$ cat config.mk
export PLATFORM = ihp-sg13g2
export DESIGN_NAME = uart_rom_loader
export DESIGN_NICKNAME = d
export VERILOG_FILES = /design/src/rtl/uart_rom_loader.sv
export SDC_FILE = /design/constraint.sdc
export NUM_CORES = 1
export LEC_CHECK = 0
export ABC_AREA = 0
export BUFFER_PORTS_ARGS = -buffer_cell sg13g2_buf_4
export CAP_MARGIN = 40
export CORE_AREA = 24 24 243 159
export DETAILED_ROUTE_END_ITERATION = 6
export DIE_AREA = 0 0 267 183
export GPL_TIMING_DRIVEN = 0
export PLACE_DENSITY_LB_ADDON = 0.15
export SLEW_MARGIN = 10
export SYNTH_ARGS = -nofsm -noshare
export SYNTH_HDL_FRONTEND = slang
export SYNTH_SLANG_ARGS = --single-unit
$ cat constraint.sdc
create_clock -name clk_100mhz -period 2.2 [get_ports clk_100mhz]
set_clock_uncertainty 0.05 [all_clocks]
set_input_delay 0.11 -clock clk_100mhz [delete_from_list [all_inputs] [get_ports clk_100mhz]]
set_output_delay 0.11 -clock clk_100mhz [all_outputs]
set_load 0.01 [all_outputs]
$ cat src/rtl/uart_rom_loader.sv
// UART program loader: receives a length-prefixed, checksummed CHIP-8 image over
// the serial line and writes it byte-by-byte into external RAM, then starts the core.
module uart_rom_loader #(
    parameter int unsigned CLKS_PER_BIT = 868,
    parameter logic [25:0] LOAD_BASE    = 26'h000200,
    parameter int unsigned MAX_LEN      = 3584,
    parameter int unsigned TIMEOUT_CLKS = 10_000_000
) (
    input  logic        clk_100mhz,
    input  logic        rst,
    input  logic        rx,
    input  logic        mem_busy,
    output logic        mem_write,
    output logic [25:0] mem_address,
    output logic [15:0] mem_write_data,
    output logic        loading,
    output logic        start,
    output logic        done,
    output logic [1:0]  error,
    output logic [11:0] byte_count
);
    localparam int unsigned BitCntW = $clog2(CLKS_PER_BIT + 1);
    localparam int unsigned ToCntW  = $clog2(TIMEOUT_CLKS + 1);
    localparam logic [BitCntW-1:0] HalfBit = BitCntW'(CLKS_PER_BIT / 2 - 1);
    localparam logic [BitCntW-1:0] FullBit = BitCntW'(CLKS_PER_BIT - 1);
    localparam logic [ToCntW-1:0]  ToLast  = ToCntW'(TIMEOUT_CLKS - 1);

    typedef enum logic [1:0] {RxIdle, RxStart, RxData, RxStop} rx_state_e;
    typedef enum logic [2:0] {
        StIdle, StLenHi, StLenLo, StData, StWrReq, StWrWaitHi, StWrWaitLo, StCsum
    } state_e;

    // UART receiver
    rx_state_e          rx_state_q, rx_state_d;
    logic               rx_meta_q, rx_sync_q, rx_prev_q;
    logic [BitCntW-1:0] rx_cnt_q, rx_cnt_d;
    logic [2:0]         rx_bit_q, rx_bit_d;
    logic [7:0]         rx_shift_q, rx_shift_d;
    logic               rx_valid, rx_ferr;

    // Loader
    state_e            state_q, state_d;
    logic [15:0]       len_q, len_d, len_full;
    logic [7:0]        sum_q, sum_d, hold_q, hold_d;
    logic [11:0]       count_q, count_d;
    logic [ToCntW-1:0] to_cnt_q, to_cnt_d;
    logic              done_q, done_d, start_q, start_d;
    logic [1:0]        error_q, error_d;
    logic              in_write, timeout_hit, abort;

    // rx synchronizer, edge history and receiver state
    always_ff @(posedge clk_100mhz) begin
        if (rst) begin
            rx_meta_q  <= 1'b1;
            rx_sync_q  <= 1'b1;
            rx_prev_q  <= 1'b1;
            rx_state_q <= RxIdle;
            rx_cnt_q   <= '0;
            rx_bit_q   <= '0;
            rx_shift_q <= '0;
        end else begin
            rx_meta_q  <= rx;
            rx_sync_q  <= rx_meta_q;
            rx_prev_q  <= rx_sync_q;
            rx_state_q <= rx_state_d;
            rx_cnt_q   <= rx_cnt_d;
            rx_bit_q   <= rx_bit_d;
            rx_shift_q <= rx_shift_d;
        end
    end

    // Receiver next state: mid-bit sampling, glitch rejection, stop-bit check
    always_comb begin
        rx_state_d = rx_state_q;
        rx_cnt_d   = rx_cnt_q + 1'b1;
        rx_bit_d   = rx_bit_q;
        rx_shift_d = rx_shift_q;
        rx_valid   = 1'b0;
        rx_ferr    = 1'b0;
        unique case (rx_state_q)
            RxIdle: begin
                rx_cnt_d = '0;
                if (rx_prev_q && !rx_sync_q) rx_state_d = RxStart;
            end
            RxStart: begin
                if (rx_cnt_q == HalfBit) begin
                    rx_cnt_d   = '0;
                    rx_bit_d   = '0;
                    // Line back high at mid start bit: a glitch, not a frame
                    rx_state_d = rx_sync_q ? RxIdle : RxData;
                end
            end
            RxData: begin
                if (rx_cnt_q == FullBit) begin
                    rx_cnt_d   = '0;
                    rx_shift_d = {rx_sync_q, rx_shift_q[7:1]};
                    rx_bit_d   = rx_bit_q + 3'd1;
                    if (rx_bit_q == 3'd7) rx_state_d = RxStop;
                end
            end
            RxStop: begin
                if (rx_cnt_q == FullBit) begin
                    rx_state_d = RxIdle;
                    rx_valid   = rx_sync_q;
                    rx_ferr    = !rx_sync_q;
                end
            end
            default: rx_state_d = RxIdle;
        endcase
    end

    assign len_full    = {len_q[15:8], rx_shift_q};
    assign in_write    = state_q inside {StWrReq, StWrWaitHi, StWrWaitLo};
    assign timeout_hit = (state_q != StIdle) && !rx_valid && (to_cnt_q == ToLast);
    // Framing error, timeout or a byte arriving while a write is pending ends the session
    assign abort = (state_q != StIdle) && (timeout_hit || rx_ferr || (rx_valid && in_write));

    // Loader state register and session datapath
    always_ff @(posedge clk_100mhz) begin
        if (rst) begin
            state_q  <= StIdle;
            len_q    <= '0;
            sum_q    <= '0;
            hold_q   <= '0;
            count_q  <= '0;
            to_cnt_q <= '0;
            done_q   <= 1'b0;
            start_q  <= 1'b0;
            error_q  <= 2'd0;
        end else begin
            state_q  <= state_d;
            len_q    <= len_d;
            sum_q    <= sum_d;
            hold_q   <= hold_d;
            count_q  <= count_d;
            to_cnt_q <= to_cnt_d;
            done_q   <= done_d;
            start_q  <= start_d;
            error_q  <= error_d;
        end
    end

    // Loader next state: protocol parsing, write sequencing, status codes
    always_comb begin
        state_d  = state_q;
        len_d    = len_q;
        sum_d    = sum_q;
        hold_d   = hold_q;
        count_d  = count_q;
        done_d   = done_q;
        error_d  = error_q;
        start_d  = 1'b0;
        to_cnt_d = (state_q == StIdle || rx_valid) ? '0 : to_cnt_q + 1'b1;
        if (abort) begin
            state_d = StIdle;
            error_d = 2'd3;
        end else begin
            unique case (state_q)
                StIdle: begin
                    if (rx_valid && rx_shift_q == 8'h55) begin
                        state_d = StLenHi;
                        done_d  = 1'b0;
                        error_d = 2'd0;
                        count_d = '0;
                        sum_d   = '0;
                    end
                end
                StLenHi: begin
                    if (rx_valid) begin
                        len_d   = {rx_shift_q, 8'h00};
                        state_d = StLenLo;
                    end
                end
                StLenLo: begin
                    if (rx_valid) begin
                        len_d = len_full;
                        if ({16'd0, len_full} > MAX_LEN) begin
                            error_d = 2'd2;
                            state_d = StIdle;
                        end else if (len_full == 16'd0) begin
                            state_d = StCsum;
                        end else begin
                            state_d = StData;
                        end
                    end
                end
                StData: begin
                    if (rx_valid) begin
                        hold_d  = rx_shift_q;
                        sum_d   = sum_q + rx_shift_q;
                        state_d = StWrReq;
                    end
                end
                StWrReq:    if (!mem_busy) state_d = StWrWaitHi;
                StWrWaitHi: if (mem_busy) state_d = StWrWaitLo;
                StWrWaitLo: begin
                    if (!mem_busy) begin
                        count_d = count_q + 12'd1;
                        state_d = ({4'd0, count_q} + 16'd1 == len_q) ? StCsum : StData;
                    end
                end
                StCsum: begin
                    if (rx_valid) begin
                        state_d = StIdle;
                        if (rx_shift_q == sum_q) begin
                            done_d  = 1'b1;
                            start_d = 1'b1;
                        end else begin
                            error_d = 2'd1;
                        end
                    end
                end
                default: state_d = StIdle;
            endcase
        end
    end

    // Outputs: memory port driven only while a write is in flight
    always_comb begin
        mem_write      = (state_q == StWrReq) && !mem_busy && !abort;
        mem_address    = in_write ? LOAD_BASE + {14'd0, count_q} : 26'd0;
        mem_write_data = in_write ? {8'd0, hold_q} : 16'd0;
        loading        = (state_q != StIdle);
        start          = start_q;
        done           = done_q;
        error          = error_q;
        byte_count     = count_q;
    end
endmodule

==> flow_summary.ini, run 1 <==
[clock_tree]
path_clk_slew_ps = 30
htree_levels = 4
insertion_delay_ps = 300
cts_tree = done
clockRootBuffer = buf_8
cts_buffers = 17
clock_sink_count = 101
clk_path_buf_depth = 2

[run_status]
violations = max-fanout violations
status = complete, but fails checks

[worst_setup_path]
r2r-start = rx_cnt_q[5]$_SDFF_PP0_
r2r_cells = 11
path_max_fanout = 8
start_kind = flop
rr_endpoint = byte_count[5]$_SDFFE_PP0P_
arrival_ps = 2230
end_kind = flop
r2r_slack_ps = 100
required_ps = 2330
crit_type = reg2reg

[job]
cap_violations = 0

[die]
ioPinCount = 64
start_util = 0.391
design.die.area_um2 = 48900
die_w_um = 267
die_h_um = 183
coreArea_um2 = 29000
num_tap_cells = 0
num_rows = 35

[layout]
final.fill_count = 1743
drive_gt1_frac = 0.0938
final-seq-area_um2 = 4950
multi_input_area_um2 = 5500
antenna_cells = 0
design_area_um2 = 14000
final_nets = 1019
syn2layout_area_growth_pct = 23.7

[logic_synthesis]
synth_top_area_share = 0.437
synth_top_area_cell = dfrbpq_1
synth.avg_cell_area_um2 = 14.4
ys.flop_type = dfrbpq_1
ys_warn_count = 1
yosys-top-cells-area = dfrbpq_1 44%, nand2_1 6.9%, a21oi_1 5.4%
ys_types = 35
synth_area_um2 = 11300
synth_seq_area_share = 0.437
synth_seq_cells = 101
syn_inst = 785

[route]
highest_layer = Metal5
drc = 0
final_antenna_net_count = 0
num_vias = 5731
wl_metal2_um = 10400
wl_um = 25300
via_per_inst = 5.60
dr.first_iter.drc_count = 281
wl_metal4_um = 518
first_pass_iters = 5
wl_per_cell_um = 24.7
metal3_length_um = 14300

[pwr]
peakVddDrop_mv = 13.4
power_density_nw_per_um2 = 303
p_total_mw = 4.25
leakagePower_nw = 995

[timing]
tightest_slew_ps = 441
post-route-period-util = 0.954
final.min_clock_period_ps = 2100
final_max_slew_viol_count = 0
setup_viol = 0
drv_fanout = 1
setup_ws_ps = 101
hold_viol = 0
timing.fmax_ghz = 0.476
rsz0062_at_grt = no
setup_tns_ps = 0
slew_headroom = 0.824

[min_path]
hold-path-endpoint = state_q[2]$_SDFFE_PP0P_
min_from = mem_busy
whs_path_depth = 5
hp-class = in2reg

[place]
gp_congestion = 0.482
pre_cts_ws_ps = -182
io_buffers = 41
place_area_um2 = 13100
dp_hpwl_um = 20400

[global_route]
globalRouteOverflowTotal = 0
grt_usage = 0.0691
antenna_found_initial = 0
grt_max_degree = 17
grt_pass1_vias = 5902
grt_pass1_wl_um = 38900
[cell families (layout without fill, tap and decap cells)]
group / Yosys count / after routing / synth area share
buf+inv: 116 / 235 / 0.0780
xor+xnor: 59 / 59 / 0.0756
mux: 1 / 1 / 0.00160
flops: 101 / 101 / 0.437
simple gates: 381 / 381 / 0.297
other cells: 2 / 122 / 0.00128
compound gates: 125 / 125 / 0.110
[final cells by class]
class,count,area share
multi-input cells,566,0.392
flip-flops and latches,101,0.353
repair buffers,91,0.0708
tie cells,122,0.0631
clock buffers,17,0.0534
plain buffers,89,0.0525
inverters,27,0.0105
clock inverters,11,0.00427
[metrics by stage]
| step | hold WS, ps | utilization | instances |
|---|---|---|---|
| global placement | 218 | 0.442 | 946 |
| global route | 194 | 0.484 | 1024 |
| detailed placement | 223 | 0.453 | 991 |
| floorplan | 165 | - | 905 |
| finish | 195 | 0.484 | 1024 |
| CTS | 152 | 0.483 | 1023 |
[metal layers]
| metal | GRT usage | vias up |
|---|---|---|
| Metal1 | - | 3051 |
| Metal2 | 0.131 | 2577 |
| Metal3 | 0.141 | 101 |
| Metal4 | 0.00231 | 2 |
| Metal5 | 0 | - |
[sequential cells by signal, summed over array words and instances (netlist names), 2 cells and up]
signal,count
rx_shift_q,8
rx_bit_q,3
byte_count,12
rx_state_q,2
rx_cnt_q,10
state_q,3
len_q,16
error,2
hold_q,8
to_cnt_q,24
sum_q,8
[power by group]
part	switching, mW	internal (mW)
sequential	0.000879	2.48
clock	0.580	1.10
combinational	0.0616	0.0171
[cells in the final DEF (no fill, tap or decap), types with 10 or more instances in the layout]
cell,netlist,final
nand2b_1,10,10
dfrbpq_1,101,101
nand3_1,42,42
inv_1,27,38
and2_1,37,37
nand2_1,108,108
buf_16,0,16
nor3_1,33,33
buf_1,69,107
or2_1,17,17
buf_2,15,25
nand4_1,20,20
a21o_1,12,12
xnor2_1,28,28
tielo,1,21
o21ai_1,29,29
nor4_1,14,13
nor2_1,58,57
xor2_1,31,31
and4_1,12,12
buf_4,2,44
a21oi_1,67,67
tiehi,1,101
a221oi_1,11,11
[synth_stat cells, types with 15 or more instances]
library cell and number:
xor2_1 31, nand3_1 42, nand4_1 20, o21ai_1 29, dfrbpq_1 101, inv_1 27, and2_1 37, or2_1 17
nand2_1 108, nor2_1 58, buf_1 69, nor3_1 33, a21oi_1 67, buf_2 15, xnor2_1 28
[timing repair]
item / 4_1_cts / 5_1_grt
pin swaps: 2 / 2
setup buffers: 3 / 1
setup endpoints to repair: 19 / 20
hold endpoints to repair: 1 / 0
gates cloned: 0 / 0
hold buffers: 1 / 0
resized for setup: 4 / 6
[how the worst max path moves through the flow]
stage / from / to / slack (ps) / depth (start not counted)
after CTS: state_q[0]$_SDFFE_PP0P_ / mem_write_data[4] / 50 / 11
after global placement: rx_shift_q[1]$_SDFFE_PP0P_ / byte_count[9]$_SDFFE_PP0P_ / 200 / 9
after floorplan: rx_cnt_q[9]$_SDFF_PP0_ / byte_count[7]$_SDFFE_PP0P_ / 570 / 11
final: rx_cnt_q[5]$_SDFF_PP0_ / byte_count[5]$_SDFFE_PP0P_ / 100 / 11
after global routing: rx_cnt_q[5]$_SDFF_PP0_ / byte_count[5]$_SDFFE_PP0P_ / 4 / 11
after detailed placement: rx_shift_q[1]$_SDFFE_PP0P_ / byte_count[9]$_SDFFE_PP0P_ / -180 / 11
[worst max-delay path: stages (launching register included)]
cell and delay (ps):
dfrbpq_1 210, and2_1 110, and4_1 170, buf_8 90, nand4_1 280, or2_1 200, a221oi_1 200, buf_4 190
and2_2 120, buf_8 80, buf_2 130, a21o_1 140
No activity file was read; power rests on OpenSTA's default activity.
==> run 2, diff against run 1 <==
--- a/config.mk
+++ b/config.mk
@@ -5,12 +5,12 @@
 export SDC_FILE = /design/constraint.sdc
 export NUM_CORES = 1
 export LEC_CHECK = 0
-export ABC_AREA = 0
+export ABC_AREA = 1
 export BUFFER_PORTS_ARGS = -buffer_cell sg13g2_buf_4
 export CAP_MARGIN = 40
-export CORE_AREA = 24 24 243 159
+export CORE_AREA = 24 24 231 152
 export DETAILED_ROUTE_END_ITERATION = 6
-export DIE_AREA = 0 0 267 183
+export DIE_AREA = 0 0 255 176
 export GPL_TIMING_DRIVEN = 0
 export PLACE_DENSITY_LB_ADDON = 0.15
 export SLEW_MARGIN = 10
==> run 2 against run 1 <==
- combinational power grew to 10 times the previous value
- synthesized cell count down 6.4%
- via count shrank 13%
- final area is 8.9% lower
- sequential power rose by 5%
- die area down 8.1%
- largest cell class is now registers
- power grew 19%
- critical path type unchanged
- global-route usage down 0.66 points
- the run still ends with max-fanout violations unresolved
==> flow_summary.ini, run 2 <==
[die]
num_rows = 33
die_h_um = 176
coreArea_um2 = 25800
die_w_um = 255
ioPinCount = 64
design.die.area_um2 = 44900
start_util = 0.394
num_tap_cells = 0

[route]
final_antenna_net_count = 0
via_per_inst = 5.18
drc = 0
dr.first_iter.drc_count = 206
wl_um = 20600
num_vias = 4959
first_pass_iters = 4
wl_per_cell_um = 21.5

[worst_setup_path]
arrival_ps = 2130
crit_type = reg2reg
end_kind = flop
r2r-start = to_cnt_q[0]$_SDFF_PP0_
r2r_slack_ps = 190
start_kind = flop
path_max_fanout = 5
required_ps = 2320
rr_endpoint = to_cnt_q[22]$_SDFF_PP0_
r2r_cells = 13

[logic_synthesis]
synth_top_area_share = 0.487
syn_inst = 735
ys_warn_count = 1
ys_types = 30
ys.flop_type = dfrbpq_1
synth_top_area_cell = dfrbpq_1
synth_seq_cells = 101
synth_area_um2 = 10200
synth.avg_cell_area_um2 = 13.8
yosys-top-cells-area = dfrbpq_1 49%, nor2_1 8.1%, inv_1 5.9%
yosysMostFrequentCell = nor2_1
ys_top_cells_by_count = 113 x nor2_1, 110 x inv_1, 101 x dfrbpq_1
synth_seq_area_share = 0.487

[pwr]
swShare = 0.223
power_frac_seq = 0.514
clkPwrFrac = 0.328
comb_power_share = 0.158
peakVddDrop_mv = 24.5
cell_internal_pwr_mw = 3.93
power_density_nw_per_um2 = 396
p_sw_mw = 1.13
leakagePower_nw = 864

[min_path]
hold-path-endpoint = done$_SDFFE_PP0P_
whs_path_depth = 4
hp-class = in2reg
min_from = rst

[place]
io_buffers = 41
pre_cts_ws_ps = -153
gp_congestion = 0.496
dp_hpwl_um = 16600

[timing]
post-route-period-util = 0.913
setup_viol = 0
slew_headroom = 0.745
tightest_slew_ps = 639
drv_fanout = 1
final_max_slew_viol_count = 0
setup_tns_ps = 0
timing.fmax_ghz = 0.498
hold_viol = 0
setup_ws_ps = 192
final.min_clock_period_ps = 2010

[run_status]
status = complete, but fails checks
violations = max-fanout violations

[layout]
final_common_cell = inv_1
largest_reg_flops = 24
antenna_cells = 0
final.fill_count = 1582
final_nets = 953
final_cell_mix = 119 x inv_1, 112 x nor2_1, 101 x tiehi
syn2layout_area_growth_pct = 25.7
drive_gt1_frac = 0.0877
top_register = to_cnt_q

[global_route]
globalRouteOverflowTotal = 0
antenna_found_initial = 0
grt_max_degree = 17
grt_usage = 0.0624
grt_pass1_vias = 5177
grt_pass1_wl_um = 32300

[clock_tree]
insertion_delay_ps = 300
clk_path_buf_depth = 2
clockRootBuffer = buf_8
cts_buffers = 17
path_clk_slew_ps = 30
clock_sink_count = 101
cts_tree = done
htree_levels = 4

[job]
cap_violations = 0
==> run 2: worst max path at each step <==
| stage | startpoint | end | cells past startpoint | slack, ps |
|---|---|---|---|---|
| after floorplan | to_cnt_q[0]$_SDFF_PP0_ | to_cnt_q[23]$_SDFF_PP0_ | 11 | 480 |
| after CTS | rx_cnt_q[6]$_SDFF_PP0_ | byte_count[10]$_SDFFE_PP0P_ | 19 | 10 |
| final | to_cnt_q[0]$_SDFF_PP0_ | to_cnt_q[22]$_SDFF_PP0_ | 13 | 190 |
| after detailed placement | rx_cnt_q[5]$_SDFF_PP0_ | byte_count[10]$_SDFFE_PP0P_ | 19 | -150 |
| after global placement | rx_cnt_q[6]$_SDFF_PP0_ | byte_count[10]$_SDFFE_PP0P_ | 18 | 2 |
| after global routing | to_cnt_q[0]$_SDFF_PP0_ | to_cnt_q[22]$_SDFF_PP0_ | 13 | -20 |
==> run 2: stage by stage <==
| step | hold slack (ps) | cells | utilization | instance area (um2) | power, mW |
|---|---|---|---|---|---|
| after floorplan | 157 | 855 | - | 11000 | 3.09 |
| after global placement | 218 | 896 | 0.451 | 11600 | 3.35 |
| after detailed placement | 217 | 916 | 0.457 | 11800 | 3.38 |
| after CTS | 86.4 | 947 | 0.489 | 12600 | 5.07 |
| after global routing | 105 | 958 | 0.495 | 12800 | 5.28 |
| final | 109 | 958 | 0.495 | 12800 | 5.06 |
==> run 2: cell families (layout without fill, tap and decap cells) <==
kind of cell              count (synthesis)  in the layout  share of synthesized area
buffers and inverters                   161            264                     0.0955
and+or+nand+nor                         318            318                      0.259
xor gates and xnor gates                 34             34                     0.0485
other                                     2            122                    0.00143
AOI/OAI and AO/OA                       119            119                      0.109
DFF                                     101            101                      0.487
==> run 2: repair_timing <==
| action | 4_1_cts | 5_1_grt |
|---|---|---|
| endpoints found under the hold margin | 1 | 0 |
| pin swaps | 1 | 7 |
| gates resized for setup | 4 | 12 |
| setup endpoints to repair | 10 | 30 |
| setup buffers | 2 | 11 |
| hold buffers | 1 | 0 |
==> run 2: power groups by stage <==
stage	clock, mW	combinational (mW)	sequential [mW]
2_1_floorplan	0	0.465	2.62
3_3_place_gp	0	0.727	2.62
3_5_place_dp	0	0.758	2.62
4_1_cts	1.69	0.777	2.60
5_1_grt	1.77	0.902	2.61
6_report	1.66	0.800	2.60
==> run 2: critical path: stages, from the launching register on <==
cell      delay, ps
dfrbpq_1        200
nand2_2          80
nor3_2          140
nand4_1         130
buf_2           110
nor3_2          170
nand4_1         140
buf_2           120
nor3_2          130
nand4_1         180
buf_1           110
nor4_1          180
o21ai_1         100
nor2b_1          50
==> run 2: routing by layer <==
layer	up-vias	wire length, um	global-route usage	share of wire
Metal1	2730	-	-	-
Metal2	2170	9270	0.124	0.45
Metal3	57	10900	0.124	0.53
Metal4	2	319	0.000195	0.015
Metal5	-	68	0.000691	0.0033
==> run 2: layout make-up <==
type	instances	area [um2]	area share
Buffer	50	367	0.0287
Clock buffer	17	749	0.0586
Clock inverter	11	59.9	0.00469
Inverter	111	610	0.0477
Multi-Input combinational cell	471	4280	0.335
Sequential cell	101	4950	0.387
Tie cell	122	885	0.0693
Timing Repair Buffer	75	878	0.0687
==> run 3, diff against run 2 <==
--- a/config.mk
+++ b/config.mk
@@ -8,9 +8,10 @@
 export ABC_AREA = 1
 export BUFFER_PORTS_ARGS = -buffer_cell sg13g2_buf_4
 export CAP_MARGIN = 40
-export CORE_AREA = 24 24 231 152
+export CORE_AREA = 24 24 204 136
 export DETAILED_ROUTE_END_ITERATION = 6
-export DIE_AREA = 0 0 255 176
+export DIE_AREA = 0 0 228 160
+export GPL_ROUTABILITY_DRIVEN = 0
 export GPL_TIMING_DRIVEN = 0
 export PLACE_DENSITY_LB_ADDON = 0.15
 export SLEW_MARGIN = 10
==> constraint.sdc (replaced) <==
create_clock -name clk_100mhz -period 1.8 [get_ports clk_100mhz]
set_clock_uncertainty 0.05 [all_clocks]
set_input_delay 0.09 -clock clk_100mhz [delete_from_list [all_inputs] [get_ports clk_100mhz]]
set_output_delay 0.09 -clock clk_100mhz [all_outputs]
set_load 0.01 [all_outputs]
==> run 3 against run 2 <==
- the flow finishes with violations (max-fanout violations, negative setup slack)
- final area up 13%
- final cell count up 13%
- power grew 34%
- register-to-register slack got worse by 330 ps
- wire length grew 27%
- combinational power up 89%
- sequential cell count unchanged
- critical path type unchanged
- largest power group unchanged
- highest routed layer unchanged
==> flow_summary.ini, run 3 (synthesis results as in run 2) <==
[run_status]
status = complete, but fails checks
violations = max-fanout violations, negative setup slack

[clock_tree]
path_clk_slew_ps = 30
clk_path_buf_depth = 2
insertion_delay_ps = 300
clock_sink_count = 101
clockRootBuffer = buf_8
cts_tree = done
cts_buffers = 17
htree_levels = 4

[die]
die_w_um = 228
num_rows = 28
start_util = 0.534
design.die.area_um2 = 36500
ioPinCount = 64
coreArea_um2 = 19100
die_h_um = 160
num_tap_cells = 0

[pwr]
leakagePower_nw = 391
peakVddDrop_mv = 10.5
power_density_nw_per_um2 = 471
p_total_mw = 6.78

[global_route]
grt_usage = 0.0926
antenna_found_initial = 0
grt_max_degree = 17
grt_pass1_wl_um = 39100
globalRouteOverflowTotal = 0
grt_pass1_vias = 5869

[job]
cap_violations = 0

[timing]
timing.fmax_ghz = 0.517
whs_ps = 126
slew_headroom = 0.849
rsz0062_at_grt = yes
drv_fanout = 1
final.min_clock_period_ps = 1940
tightest_slew_ps = 378
setup_ws_ps = -135
post-route-period-util = 1.08
hold_viol = 0
setup_tns_ps = -1960
setup_viol = 23
final_max_slew_viol_count = 0

[route]
first_pass_iters = 5
dr.first_iter.drc_count = 489
via_per_inst = 5.57
num_vias = 6015
final_antenna_net_count = 0
wl_um = 26100
wl_per_cell_um = 24.2
drc = 0

[worst_setup_path]
path_cells = inv_4 -> nor4_2 -> nand4_1 -> buf_2 -> nor2_2 -> nand2_2 -> buf_8 -> inv_8 -> nand2_2 -> o21ai_1 -> nand2_2 -> buf_2 -> inv_4 -> nand2_2 -> nor2_2 -> buf_8 -> buf_8 -> nand2b_1 -> a21oi_1
crit_path_frequent_cell = nand2_2
crit_buf_inv = 8
end_kind = flop
slowest_delay_ps = 200
r2r-start = rx_cnt_q[9]$_SDFF_PP0_
path_max_fanout = 7
start_kind = flop
path_delay_family = simple AND/OR/NAND/NOR gates
r2r_slack_ps = -140
arrival_ps = 2050
required_ps = 1920
crit_path_start = rx_cnt_q[9]$_SDFF_PP0_
crit_type = reg2reg
cp_slowest_cell = dfrbpq_2

[layout]
final.fill_count = 812
largest_reg_flops = 24
final_nets = 1074
antenna_cells = 0
final_cell_mix = 167 x buf_1, 102 x inv_1, 101 x tiehi
syn2layout_area_growth_pct = 41.7
final_common_cell = buf_1
drive_gt1_frac = 0.209
instances_no_fill = 1079
top_register = to_cnt_q

[place]
dp_hpwl_um = 16900
dpl.cell_count = 916
io_buffers = 41

[min_path]
min_from = rst
hp-class = in2reg
run 3: cell types whose count changed in the layout (fill, tap and decap cells not counted), moves of 13 or more:
cell / delta
a21oi_2: +15
buf_2: +18
nand2_2: +32
buf_1: +90
a21oi_1: -15
nor2_2: +17
nand2_1: -32
nor2_1: -17
inv_1: -17
inv_2: +13
run 3: repair_timing:
| item | 4_1_cts | 5_1_grt |
|---|---|---|
| hold buffers | 1 | 0 |
| hold endpoints to repair | 1 | 0 |
| resized for setup | 85 | 99 |
| setup endpoints to repair | 57 | 79 |
| pin swaps | 32 | 57 |
| setup buffers | 133 | 62 |
run 3: layer usage:
metal / wire length (um) / up-vias / global-route usage
Metal1: - / 2979 / -
Metal2: 12800 / 2727 / 0.215
Metal3: 11600 / 289 / 0.155
Metal4: 1540 / 20 / 0.00513
Metal5: 155 / - / 0.00134
run 3: final cells by class:
type / instances / area, um2 / area share
Sequential cell: 101 / 4970 / 0.345
Timing Repair Buffer: 201 / 2060 / 0.143
Clock buffer: 17 / 749 / 0.0520
Buffer: 45 / 345 / 0.0239
Tie cell: 122 / 885 / 0.0615
Inverter: 111 / 662 / 0.0460
Clock inverter: 11 / 59.9 / 0.00416
Multi-Input combinational cell: 471 / 4680 / 0.325
run 3: power by group:
part           internal, mW  switching, mW  total (mW)
logic                 0.629          0.881        1.51
registers              3.15         0.0603        3.21
clock network          1.35          0.712        2.06
total                  5.13           1.65        6.78
run 3: final timing paths:
path                                                   end  cells after the start
worst max-delay path            byte_count[4]$_SDFFE_PP0P_                     19
worst min-delay path                     done$_SDFFE_PP0P_                      4
worst min register to register        rx_sync_q$_SDFF_PP1_                      1
worst max register to register  byte_count[4]$_SDFFE_PP0P_                     19
run 3: stage by stage:
step,util,setup slack (ps),cell area (um2)
3_5_place_dp,0.618,-563,11800
4_1_cts,0.727,-121,13900
2_1_floorplan,-,79.3,11000
5_1_grt,0.756,-266,14400
6_report,0.756,-135,14400
3_3_place_gp,0.611,-335,11600
run 3: worst register-to-register path: cells and delay by family, from the launching register on:
| family | cells | stage delay, ps |
|---|---|---|
| AND/OR/NAND/NOR | 9 | 730 |
| buffers and inverters | 8 | 570 |
| AO/OA/AOI/OAI | 2 | 230 |
| flip-flops | 1 | 200 |
